<file path="src/rtl/wb_pkg.sv">
// Shared types for the register-file write-back arbiter.
// Entry layout matches the default AW=5 / DW=32 configuration.
package wb_pkg;

   typedef enum logic [1:0] {
      IDLE,
      WB_ALU,
      WB_LD
   } wb_state_t;

   localparam int WB_DEPTH = 2;
   localparam logic [4:0] REG_ZERO = 5'd0;

   typedef struct packed {
      logic [4:0]  rd;
      logic [31:0] data;
   } wb_entry_t;

endpackage

</file>
<file path="src/rtl/wb_fifo.sv">
// Small generic FIFO: zero-latency head, push lands next edge, flush empties it.
// Backpressure is the caller's job: never push when full or pop when empty.
module wb_fifo #(
   parameter int DEPTH = 2,
   parameter int W = 37,
   localparam int CW = $clog2(DEPTH + 1),
   localparam int PW = (DEPTH > 1) ? $clog2(DEPTH) : 1
) (
   input  logic          core_clk,
   input  logic          arst_n,
   input  logic          flush,
   input  logic          push,
   input  logic [W-1:0]  push_dat,
   input  logic          pop,
   output logic [CW-1:0] count,
   output logic          head_vld,
   output logic [W-1:0]  head_dat
);

   logic [W-1:0]  mem [DEPTH];
   logic [PW-1:0] rd_ptr;
   logic [PW-1:0] wr_ptr;

   function automatic logic [PW-1:0] bump(input logic [PW-1:0] p);
      return (p == PW'(DEPTH - 1)) ? '0 : p + 1'b1;
   endfunction

   always_ff @(posedge core_clk or negedge arst_n) begin
      if (!arst_n) begin
         rd_ptr <= '0;
         wr_ptr <= '0;
         count  <= '0;
      end else if (flush) begin
         rd_ptr <= '0;
         wr_ptr <= '0;
         count  <= '0;
      end else begin
         if (push) wr_ptr <= bump(wr_ptr);
         if (pop)  rd_ptr <= bump(rd_ptr);
         if (push && !pop)      count <= count + 1'b1;
         else if (pop && !push) count <= count - 1'b1;
      end
   end

   // Storage needs no reset: count gates every read.
   always_ff @(posedge core_clk) begin
      if (push && !flush) mem[wr_ptr] <= push_dat;
   end

   assign head_vld = (count != '0);
   assign head_dat = mem[rd_ptr];

endmodule

</file>
<file path="src/rtl/wb_port_arbiter.sv">
// Write-back port arbiter: load > buffered ALU > ALU bypass, registered outputs, 1-cycle latency.
// ALU is stalled (aluReady=0) only while the 2-entry pending FIFO is full; loads never stall.
module wb_port_arbiter
   import wb_pkg::*;
#(
   parameter int DEPTH = WB_DEPTH,
   parameter int AW = 5,
   parameter int DW = 32
) (
   input  logic          CLK,
   input  logic          RST,
   input  logic          flush,
   input  logic          aluValid,
   input  logic [AW-1:0] aluRd,
   input  logic [DW-1:0] aluResult,
   output logic          aluReady,
   input  logic          ldValid,
   input  logic [AW-1:0] ldRd,
   input  logic [DW-1:0] ldData,
   output logic          ALUM2Reg,
   output logic [DW-1:0] result,
   output logic [DW-1:0] DataOut,
   output logic [AW-1:0] writeReg,
   output logic          RegWre,
   output logic [1:0]    pending
);

   wb_state_t     state, state_nxt;
   wb_entry_t     alu_ent, head_ent;
   logic          alu_acc, head_vld, fifo_push, fifo_pop;
   logic          alum2reg_nxt, regwre_nxt;
   logic [DW-1:0] result_nxt, dataout_nxt;
   logic [AW-1:0] writereg_nxt;

   assign aluReady = (pending != 2'(DEPTH));
   assign alu_acc  = aluValid && aluReady && !flush;
   assign alu_ent  = '{rd: aluRd, data: aluResult};

   wb_fifo #(
      .DEPTH (DEPTH),
      .W     ($bits(wb_entry_t))
   ) u_fifo (
      .core_clk (CLK),
      .arst_n   (RST),
      .flush    (flush),
      .push     (fifo_push),
      .push_dat (alu_ent),
      .pop      (fifo_pop),
      .count    (pending),
      .head_vld (head_vld),
      .head_dat (head_ent)
   );

   always_comb begin
      state_nxt    = IDLE;
      fifo_push    = alu_acc;
      fifo_pop     = 1'b0;
      // After an idle cycle the selector keeps pointing where it last did.
      alum2reg_nxt = (state == IDLE) ? ALUM2Reg : (state == WB_LD);
      result_nxt   = result;
      dataout_nxt  = DataOut;
      writereg_nxt = writeReg;

      if (ldValid) begin
         state_nxt    = WB_LD;
         alum2reg_nxt = 1'b1;
         dataout_nxt  = ldData;
         writereg_nxt = ldRd;
      end else if (head_vld && !flush) begin
         state_nxt    = WB_ALU;
         fifo_pop     = 1'b1;
         alum2reg_nxt = 1'b0;
         result_nxt   = head_ent.data;
         writereg_nxt = head_ent.rd;
      end else if (alu_acc) begin
         // FIFO is empty here: the request goes straight out without being stored.
         state_nxt    = WB_ALU;
         fifo_push    = 1'b0;
         alum2reg_nxt = 1'b0;
         result_nxt   = alu_ent.data;
         writereg_nxt = alu_ent.rd;
      end

      regwre_nxt = (state_nxt != IDLE) && (writereg_nxt != REG_ZERO);
   end

   always_ff @(posedge CLK or negedge RST) begin
      if (!RST) begin
         state    <= IDLE;
         ALUM2Reg <= 1'b0;
         result   <= '0;
         DataOut  <= '0;
         writeReg <= '0;
         RegWre   <= 1'b0;
      end else begin
         state    <= state_nxt;
         ALUM2Reg <= alum2reg_nxt;
         result   <= result_nxt;
         DataOut  <= dataout_nxt;
         writeReg <= writereg_nxt;
         RegWre   <= regwre_nxt;
      end
   end

endmodule

</file>
<file path="config.mk">
export PLATFORM = asap7
export DESIGN_NAME = wb_port_arbiter
export DESIGN_NICKNAME = d
export VERILOG_FILES = /design/src/rtl/wb_pkg.sv /design/src/rtl/wb_fifo.sv /design/src/rtl/wb_port_arbiter.sv
export SDC_FILE = /design/constraint.sdc
export NUM_CORES = 1
export LEC_CHECK = 0
export ABC_AREA = 1
export BUFFER_PORTS_ARGS = -buffer_cell BUFx3_ASAP7_75t_R
export CORE_MARGIN = 1
export CORE_UTILIZATION = 44
export CORNER = BC
export DETAILED_ROUTE_END_ITERATION = 10
export PLACE_DENSITY = 0.67
export SLEW_MARGIN = 30
export SYNTH_ARGS = -nofsm -noshare
export SYNTH_HDL_FRONTEND = slang
export SYNTH_SLANG_ARGS = --single-unit
</file>
<file path="constraint.sdc">
# times in ps, capacitances in fF
create_clock -name CLK -period 400 [get_ports CLK]
set_clock_uncertainty 20 [all_clocks]
set_input_delay 120 -clock CLK [delete_from_list [all_inputs] [get_ports CLK]]
set_output_delay 120 -clock CLK [all_outputs]
set_load 3 [all_outputs]
</file>
<file path="asap7_excerpts/config.mk">
# Some lines of asap7/config.mk
# A value set with ?= is a default, which the design's own settings replace.
export DONT_USE_CELLS          = *x1p*_ASAP7* *xp*_ASAP7*
export DONT_USE_CELLS          += SDF* ICG*
export MIN_ROUTING_LAYER       ?= M2
export MIN_CLK_ROUTING_LAYER   ?= M4
export MAX_ROUTING_LAYER       ?= M7
</file>
<file path="asap7_excerpts/tech.lef">
# Some lines of asap7/lef/asap7_tech_1x_201209.lef
LAYER M1
  TYPE ROUTING ;
  DIRECTION VERTICAL ;
  PITCH 0.036 ;
  WIDTH 0.018 ;
END M1
LAYER M2
  TYPE ROUTING ;
  DIRECTION HORIZONTAL ;
  WIDTH 0.018 ;
  PITCH 0.045 0.036 ;
END M2
LAYER M3
  TYPE ROUTING ;
  DIRECTION VERTICAL ;
  PITCH 0.036 ;
  WIDTH 0.018 ;
END M3
LAYER M4
  TYPE ROUTING ;
  DIRECTION HORIZONTAL ;
  PITCH 0.048 ;
  WIDTH 0.024 ;
END M4
LAYER M5
  TYPE ROUTING ;
  DIRECTION VERTICAL ;
  PITCH 0.048 ;
  WIDTH 0.024 ;
END M5
LAYER M6
  TYPE ROUTING ;
  DIRECTION HORIZONTAL ;
  PITCH 0.064 ;
  WIDTH 0.032 ;
END M6
LAYER M7
  TYPE ROUTING ;
  DIRECTION VERTICAL ;
  PITCH 0.064 ;
  WIDTH 0.032 ;
  TYPE ROUTING ;
  DIRECTION VERTICAL ;
END M7
# Some lines of asap7/lef/asap7sc7p5t_28_R_1x_220121a.lef
SITE asap7sc7p5t
  CLASS CORE ;
  SIZE 0.054 BY 0.270 ;
END asap7sc7p5t
</file>
<file path="asap7_excerpts/setRC.tcl">
# Some lines of asap7/setRC.tcl
# Resistance in kohm and capacitance in fF, per um of wire. Final timing uses extracted values instead.
set_layer_rc -layer M2 -resistance 4.62311E-02 -capacitance 1.84542E-01
set_layer_rc -layer M3 -resistance 3.63251E-02 -capacitance 1.53955E-01
set_layer_rc -layer M4 -resistance 2.03083E-02 -capacitance 1.89434E-01
set_layer_rc -layer M5 -resistance 1.93005E-02 -capacitance 1.71593E-01
set_layer_rc -layer M6 -resistance 1.18619E-02 -capacitance 1.76146E-01
set_layer_rc -layer M7 -resistance 1.25311E-02 -capacitance 1.47030E-01
set_wire_rc -signal -resistance 3.23151E-02 -capacitance 1.73323E-01
set_wire_rc -clock -resistance 5.13971E-02 -capacitance 1.44549E-01
</file>
<file path="asap7_excerpts/cells.lib">
/* An excerpt, not the whole library; the values are those that the flow read. It holds, for a
   selection of cell families, the type with the most total area after synthesis. Some cells of the
   worst setup path after layout are included. Some of that path's arcs have their delay table, with
   only the index points near the path's slews and loads. Units and nominal conditions, the same in
   each file, are given once. Everything else is left out. */
/* asap7/lib/NLDM/asap7sc7p5t_AO_RVT_FF_nldm_211120.lib.gz */
library (asap7sc7p5t_AO_RVT_FF_nldm_211120) {
  delay_model : table_lookup;
  capacitive_load_unit (1,ff);
  leakage_power_unit : "1pW";
  time_unit : "1ps";
  voltage_unit : "1V";
  input_threshold_pct_fall : 50;
  input_threshold_pct_rise : 50;
  nom_temperature : 0;
  nom_voltage : 0.77;
  output_threshold_pct_fall : 50;
  output_threshold_pct_rise : 50;
  slew_lower_threshold_pct_fall : 10;
  slew_lower_threshold_pct_rise : 10;
  slew_upper_threshold_pct_fall : 90;
  slew_upper_threshold_pct_rise : 90;
  operating_conditions (PVT_0P77V_0C) {
    process : 1;
    temperature : 0;
    voltage : 0.77;
  }
  cell (AO21x1_ASAP7_75t_R) {
    area : 0.08748;
    leakage_power () {
      value : 82.0151;
    }
    pin (Y) {
      direction : output;
      function : "(A1 * A2) + (B)";
      max_capacitance : 46.08;
    }
    pin (A1) {
      direction : input;
      capacitance : 0.620008;
    }
    pin (A2) {
      direction : input;
      capacitance : 0.634173;
    }
    pin (B) {
      direction : input;
      capacitance : 0.634463;
    }
  }
}
/* asap7/lib/NLDM/asap7sc7p5t_INVBUF_RVT_FF_nldm_220122.lib.gz */
library (asap7sc7p5t_INVBUF_RVT_FF_nldm_211120) {
  lu_table_template (delay_template_7x7_x1) {
    variable_1 : input_net_transition;
    variable_2 : total_output_net_capacitance;
  }
  cell (BUFx3_ASAP7_75t_R) {
    area : 0.08748;
    pin (Y) {
      direction : output;
      function : "A";
      max_capacitance : 92.16;
      timing () {
        related_pin : "A";
        timing_sense : positive_unate;
        timing_type : combinational;
        cell_rise (delay_template_7x7_x1) {
          index_1 ("20, 40");
          index_2 ("1.44, 2.88, 5.76, 11.52");
          values ( \
            "15.8255, 17.495, 20.3944, 25.6585", \
            "19.397, 21.1285, 24.0605, 29.4169" \
          );
        }
      }
    }
    pin (A) {
      direction : input;
      capacitance : 0.693513;
    }
  }
  cell (INVx1_ASAP7_75t_R) {
    area : 0.04374;
    leakage_power () {
      value : 32.6162;
    }
    pin (Y) {
      direction : output;
      function : "!A";
      max_capacitance : 46.08;
    }
    pin (A) {
      direction : input;
      capacitance : 0.683716;
    }
  }
  cell (INVx4_ASAP7_75t_R) {
    area : 0.08748;
    pin (Y) {
      direction : output;
      function : "!A";
      max_capacitance : 184.32;
      timing () {
        related_pin : "A";
        timing_sense : negative_unate;
        timing_type : combinational;
        cell_fall (delay_template_7x7_x1) {
          index_1 ("40, 80");
          index_2 ("2.88, 5.76");
          values ( \
            "8.92144, 12.7233", \
            "11.0377, 16.0549" \
          );
        }
      }
    }
    pin (A) {
      direction : input;
      capacitance : 2.5933;
    }
  }
}
/* asap7/lib/NLDM/asap7sc7p5t_SIMPLE_RVT_FF_nldm_211120.lib.gz */
library (asap7sc7p5t_SIMPLE_RVT_FF_nldm_250407) {
  lu_table_template (delay_template_7x7) {
    variable_1 : input_net_transition;
    variable_2 : total_output_net_capacitance;
  }
  cell (NAND2x2_ASAP7_75t_R) {
    area : 0.1458;
    pin (Y) {
      direction : output;
      function : "(!A) + (!B)";
      max_capacitance : 92.16;
      timing () {
        related_pin : "B";
        timing_sense : negative_unate;
        timing_type : combinational;
        cell_rise (delay_template_7x7) {
          index_1 ("5, 10, 20");
          index_2 ("5.76, 11.52");
          values ( \
            "12.4331, 20.1678", \
            "14.0515, 21.8378", \
            "17.418, 25.23" \
          );
        }
      }
    }
    pin (A) {
      direction : input;
      capacitance : 2.09909;
    }
    pin (B) {
      direction : input;
      capacitance : 2.22176;
    }
  }
  cell (NOR2x1_ASAP7_75t_R) {
    area : 0.08748;
    cell_leakage_power : 45.8729;
    leakage_power () {
      value : 45.8729;
    }
    pin (Y) {
      direction : output;
      function : "(!A * !B)";
      max_capacitance : 46.08;
    }
    pin (A) {
      direction : input;
      capacitance : 1.08944;
    }
    pin (B) {
      direction : input;
      capacitance : 1.10419;
    }
  }
}
/* asap7/lib/NLDM/asap7sc7p5t_SEQ_RVT_FF_nldm_220123.lib */
library (asap7sc7p5t_SEQ_RVT_FF_nldm_220123) {
  lu_table_template (delay_template_7x7) {
    variable_1 : input_net_transition;
    variable_2 : total_output_net_capacitance;
  }
  cell (DFFASRHQNx1_ASAP7_75t_R) {
    area : 0.37908;
    leakage_power () {
      value : 190.671;
    }
    pin (QN) {
      direction : output;
      function : "IQN";
      max_capacitance : 46.08;
      timing () {
        related_pin : "CLK";
        timing_sense : non_unate;
        timing_type : rising_edge;
        cell_rise (delay_template_7x7) {
          index_1 ("10, 20");
          index_2 ("2.88, 5.76, 11.52, 23.04");
          values ( \
            "47.8334, 57.5094, 74.0094, 104.727", \
            "50.5411, 60.2201, 76.7139, 107.432" \
          );
        }
      }
    }
    pin (CLK) {
      direction : input;
      capacitance : 0.503152;
    }
    pin (D) {
      direction : input;
      capacitance : 0.623429;
    }
    pin (RESETN) {
      direction : input;
      capacitance : 0.802909;
    }
    pin (SETN) {
      direction : input;
      capacitance : 1.16446;
    }
    ff (IQN,IQNN) {
      clear : "!SETN";
      clocked_on : "CLK";
      next_state : "!D";
      preset : "!RESETN";
    }
  }
}
</file>
Use of the excerpt's cells after synthesis.
Cells by type: DFFASRHQNx1 (number 77, area 29.189 µm²); AO21x1 (number 160, area 13.997 µm²); NOR2x1 (number 150, area 13.122 µm²); INVx1 (number 82, area 3.587 µm²); BUFx3 (number 10, area 0.875 µm²); NAND2x2 (number 2, area 0.292 µm²); INVx4 (number 1, area 0.087 µm²); types not in the excerpt (19) (number 247, area 41.611 µm²); total (number 729, area 102.760 µm²).

Cell delays on the worst setup path of the routed design. Extracted parasitics: loads include the wires, and delays are computed at the effective capacitance, not at the whole load.

Kind: flip-flop to output port. Launch clock arrival: 62.5 ps.

Arc by arc: DFFASRHQNx1 (arc CLK -> QN, edges rise -> rise, wire delay to the input 0.0 ps, input slew 14.3 ps, output load 6.68 fF, arc delay 61.0 ps); INVx4 (arc A -> Y, edges rise -> fall, wire delay to the input 0.8 ps, input slew 50.5 ps, output load 3.06 fF, arc delay 9.7 ps); NAND2x2 (arc B -> Y, edges fall -> rise, wire delay to the input 0.2 ps, input slew 13.2 ps, output load 8.79 fF, arc delay 18.6 ps); BUFx3 (arc A -> Y, edges rise -> rise, wire delay to the input 0.7 ps, input slew 37.1 ps, output load 3.15 fF, arc delay 20.8 ps).

Data arrival time: 174.5 ps. Data required time: 260.0 ps. Slack: 85.5 ps.

==> impl_metrics.toml <==
[setup_path]
worst-endpoint-required_ps = 260
timing.critical_path.to_type = "output port"
worst-setup-path-type = "register to output port"
worstReg2RegStart = "u_fifo.count[1]"
cp_data_arrival_time_ps = 175
timing.critical_path.from = "u_fifo.count[1]"
slowest_stage = "DFFASRHQNx1"
crit_path_max_fanout = 6
cell_chain_of_the_critical_path = "INVx4 > NAND2x2 > BUFx3"
critPathBufInv = 2
cp-start-kind = "register"
crit_family = "flip-flops"
critical_path_max_stage_delay_ps = 61

[final_layout]
finalNetCount = 1023
syn_to_layout_area_delta_pct = 21.8
layout.cell_area.non_filler_sq_um = 125
post_route_cells_drive_above_1_share = 0.282
register_area_sq_um = 50.8
filler_cell_count = 1266
antenna_diode_count = 0
multi_input_area_sq_um = 43.5

[synth]
synth_top_cell_area_share = 0.284
fraction_of_synthesized_cell_area_in_xor_and_xnor_cells = 0
yosys.cell_count.top_type = "AO21x1"
synthAdderAreaFrac = 0
leading_register_cell_type_out_of_synthesis = "DFFASRHQNx1"
yosys_warnings = 1
avgSynthCellArea_sq_um = 0.141
asyncSetResetFlopFracSynth = 0.510
synth.lib_cells_used.distinct = 26
synth_compound_area_frac = 0.240
cell_area_after_synthesis_sq_um = 103
synth_sequential_area_ratio = 0.494
postSynthRegisterBits = 151
yosys-top-cells-area = "DFFASRHQNx1 28%, DFFHQNx1 21%, AO21x1 14%"
syn-instance-count = 729
dominant_combinational_cell_family_by_area_after_synthesis = "compound AO/OA/AOI/OAI gates"
synth_top_area_cell = "DFFASRHQNx1"
synth_common_cells = "160 x AO21x1, 150 x NOR2x1, 82 x INVx1"
synthSimpleGateAreaFrac = 0.183

[die]
die_h_microns = 17.3
row_count = 56
fp.dieW_microns = 17.3
top_level_ports = 153
start_util = 0.446
die-area_sq_um = 299
floorplan.core_area_sq_um = 230

[clocking]
postCtsSetupBuffers = 0
clock-sinks = 151
cts.root.buffer_cell = "BUFx4"
clk-insertion-delay-late_ps = 63
cts_max_path_buffers = 2
clk_pin_slew_worst_paths_ps = 14
htreeDepth = 4
tritoncts.num_buffers = 17
ctsResizeCount = 0
tritoncts_clock_tree = "done"
cts_hold_repair.buffers = 0

[power_and_ir_drop]
psw_w = 0.000923
power.clock.fraction = 0.201
pwr-share-comb = 0.404
p_total_w = 0.00272
power_switching_share = 0.339
power_report.internal_total_w = 0.00180
lkg_pwr_nw = 62.5
pwr-share-seq = 0.395
worst_ir_drop_vdd_mv = 4.83
power_density_over_cell_area_nw_per_um2 = 21700

[detailed_routing]
remaining_drc_errors = 0
wire_length_per_cell_after_detailed_routing_microns = 1.75
dr_wl_m3_microns = 818
route.antenna.remaining_nets = 0
detail_route.wirelength.m2_microns = 819
wl_microns = 1870
vias = 6605
m4RoutedLength_microns = 146
drt_pre_antenna_iters = 4
route.detailed.vias_per_inst = 6.18
initialDrtViolationCount = 142

[sta]
fmax_mhz = 3180
maxSlewViolCount = 0
finalSetupTns_ps = 0
setup-violations-final = 0
hold-worst-slack_ps = 28.1
final_min_period_over_clock_period = 0.786
final_period_minus_worst_setup_slack_ps = 315
rsz0062_at_grt = "no"
slew_headroom = 0.325
hold_violations = 0
tightest_slew_ps = 216

[grt]
grt_pass1_vias = 6277
global_route_wire_length_before_repair_microns = 3060
globalRouteTotalUtil = 0.0780
globalRouteOverflowTotal = 0
grt_start_max_net_pins = 78

[place]
placedInstanceArea_sq_um = 119
place_congestion = 0.522
dp_hpwl_microns = 1310
buffer_ports.inserted = 152

[worst_hold_path]
hold_path_startpoint = "result[6]"
min_path_type = "register to register"

[outcome]
run_status = "completed"

[job]
drv.max_cap_violation_count = 0
==> metal layers <==
layer,GRT usage,vias to the layer above,part of all wire
M1,-,2695,-
M2,0.192,3525,0.44
M3,0.140,293,0.44
M4,0.0258,92,0.078
M5,0.0296,0,0.044
M6,0,0,0
M7,0,-,0
==> per-stage QoR <==
stage	instances	utilization	worst slack (ps)
after floorplan	805	-	105
after global placement	1037	0.519	64.5
after detailed placement	1037	0.519	62.4
after CTS	1069	0.544	83.9
after global routing	1069	0.544	78.4
final	1069	0.544	85.5
==> cell usage in the layout, fill, tap and decap left out, drive strengths merged <==
master     Yosys  routed
AND3           1       1
NAND2         11      11
DFFASRHQN     77      77
INV           84      95
NAND3          2       2
OAI21          8       8
OA21           3       3
DFFHQN        74      74
AOI211        32      32
NOR2         154     154
CKINVDC        0       3
BUF           46     184
AO21         181     181
TIEHI          1      77
NOR3           1       1
OAI22          1       1
AOI21         13      13
AND2          39      39
OR2            1       1
==> final cells by class <==
cell class | count | share of cell area
Multi-Input combinational cell | 447 | 0.347
Inverter | 84 | 0.0299
Tap cell | 112 | 0.0261
Sequential cell | 151 | 0.405
Clock buffer | 18 | 0.0304
Clock inverter | 14 | 0.0155
Timing Repair Buffer | 166 | 0.118
Tie cell | 77 | 0.0269
==> flip-flops by register name, summed over array words and instances, names as in the netlist, 2 cells and up <==
name,cells
DataOut,32
result,32
state,2
u_fifo.count,2
u_fifo.mem,74
writeReg,5
==> final timing paths <==
kind	endpoint	slack, ps	depth (start not counted)
min reg2reg	result[6]	28	2
max reg2reg	RegWre	124	8
min in group asynchronous	u_fifo.count[0]	60	1
max in group asynchronous	DataOut[27]	238	1
max	aluReady	85	3
min	result[6]	28	2
==> power groups by stage <==
stage	combinational [W]	sequential, W	clock [W]
after floorplan	0.000897	0.00108	0
after global placement	0.00110	0.00109	0
after detailed placement	0.00110	0.00109	0
after CTS	0.00111	0.00108	0.000554
after global routing	0.00116	0.00109	0.000571
final	0.00110	0.00107	0.000546
==> tightest hold or removal path: stages, from the launching register on <==
cell and delay [ps]:
DFFASRHQNx1 38, INVx1 8, AO21x1 15
==> cell families (layout without fill, tap and decap cells) <==
family / after synthesis / after routing
other: 1 / 77
buffers and inverters: 130 / 282
AO/OA/AOI/OAI: 238 / 238
AND/OR/NAND/NOR: 209 / 209
flip-flops: 151 / 151
No activity file was read; power rests on OpenSTA's default activity.
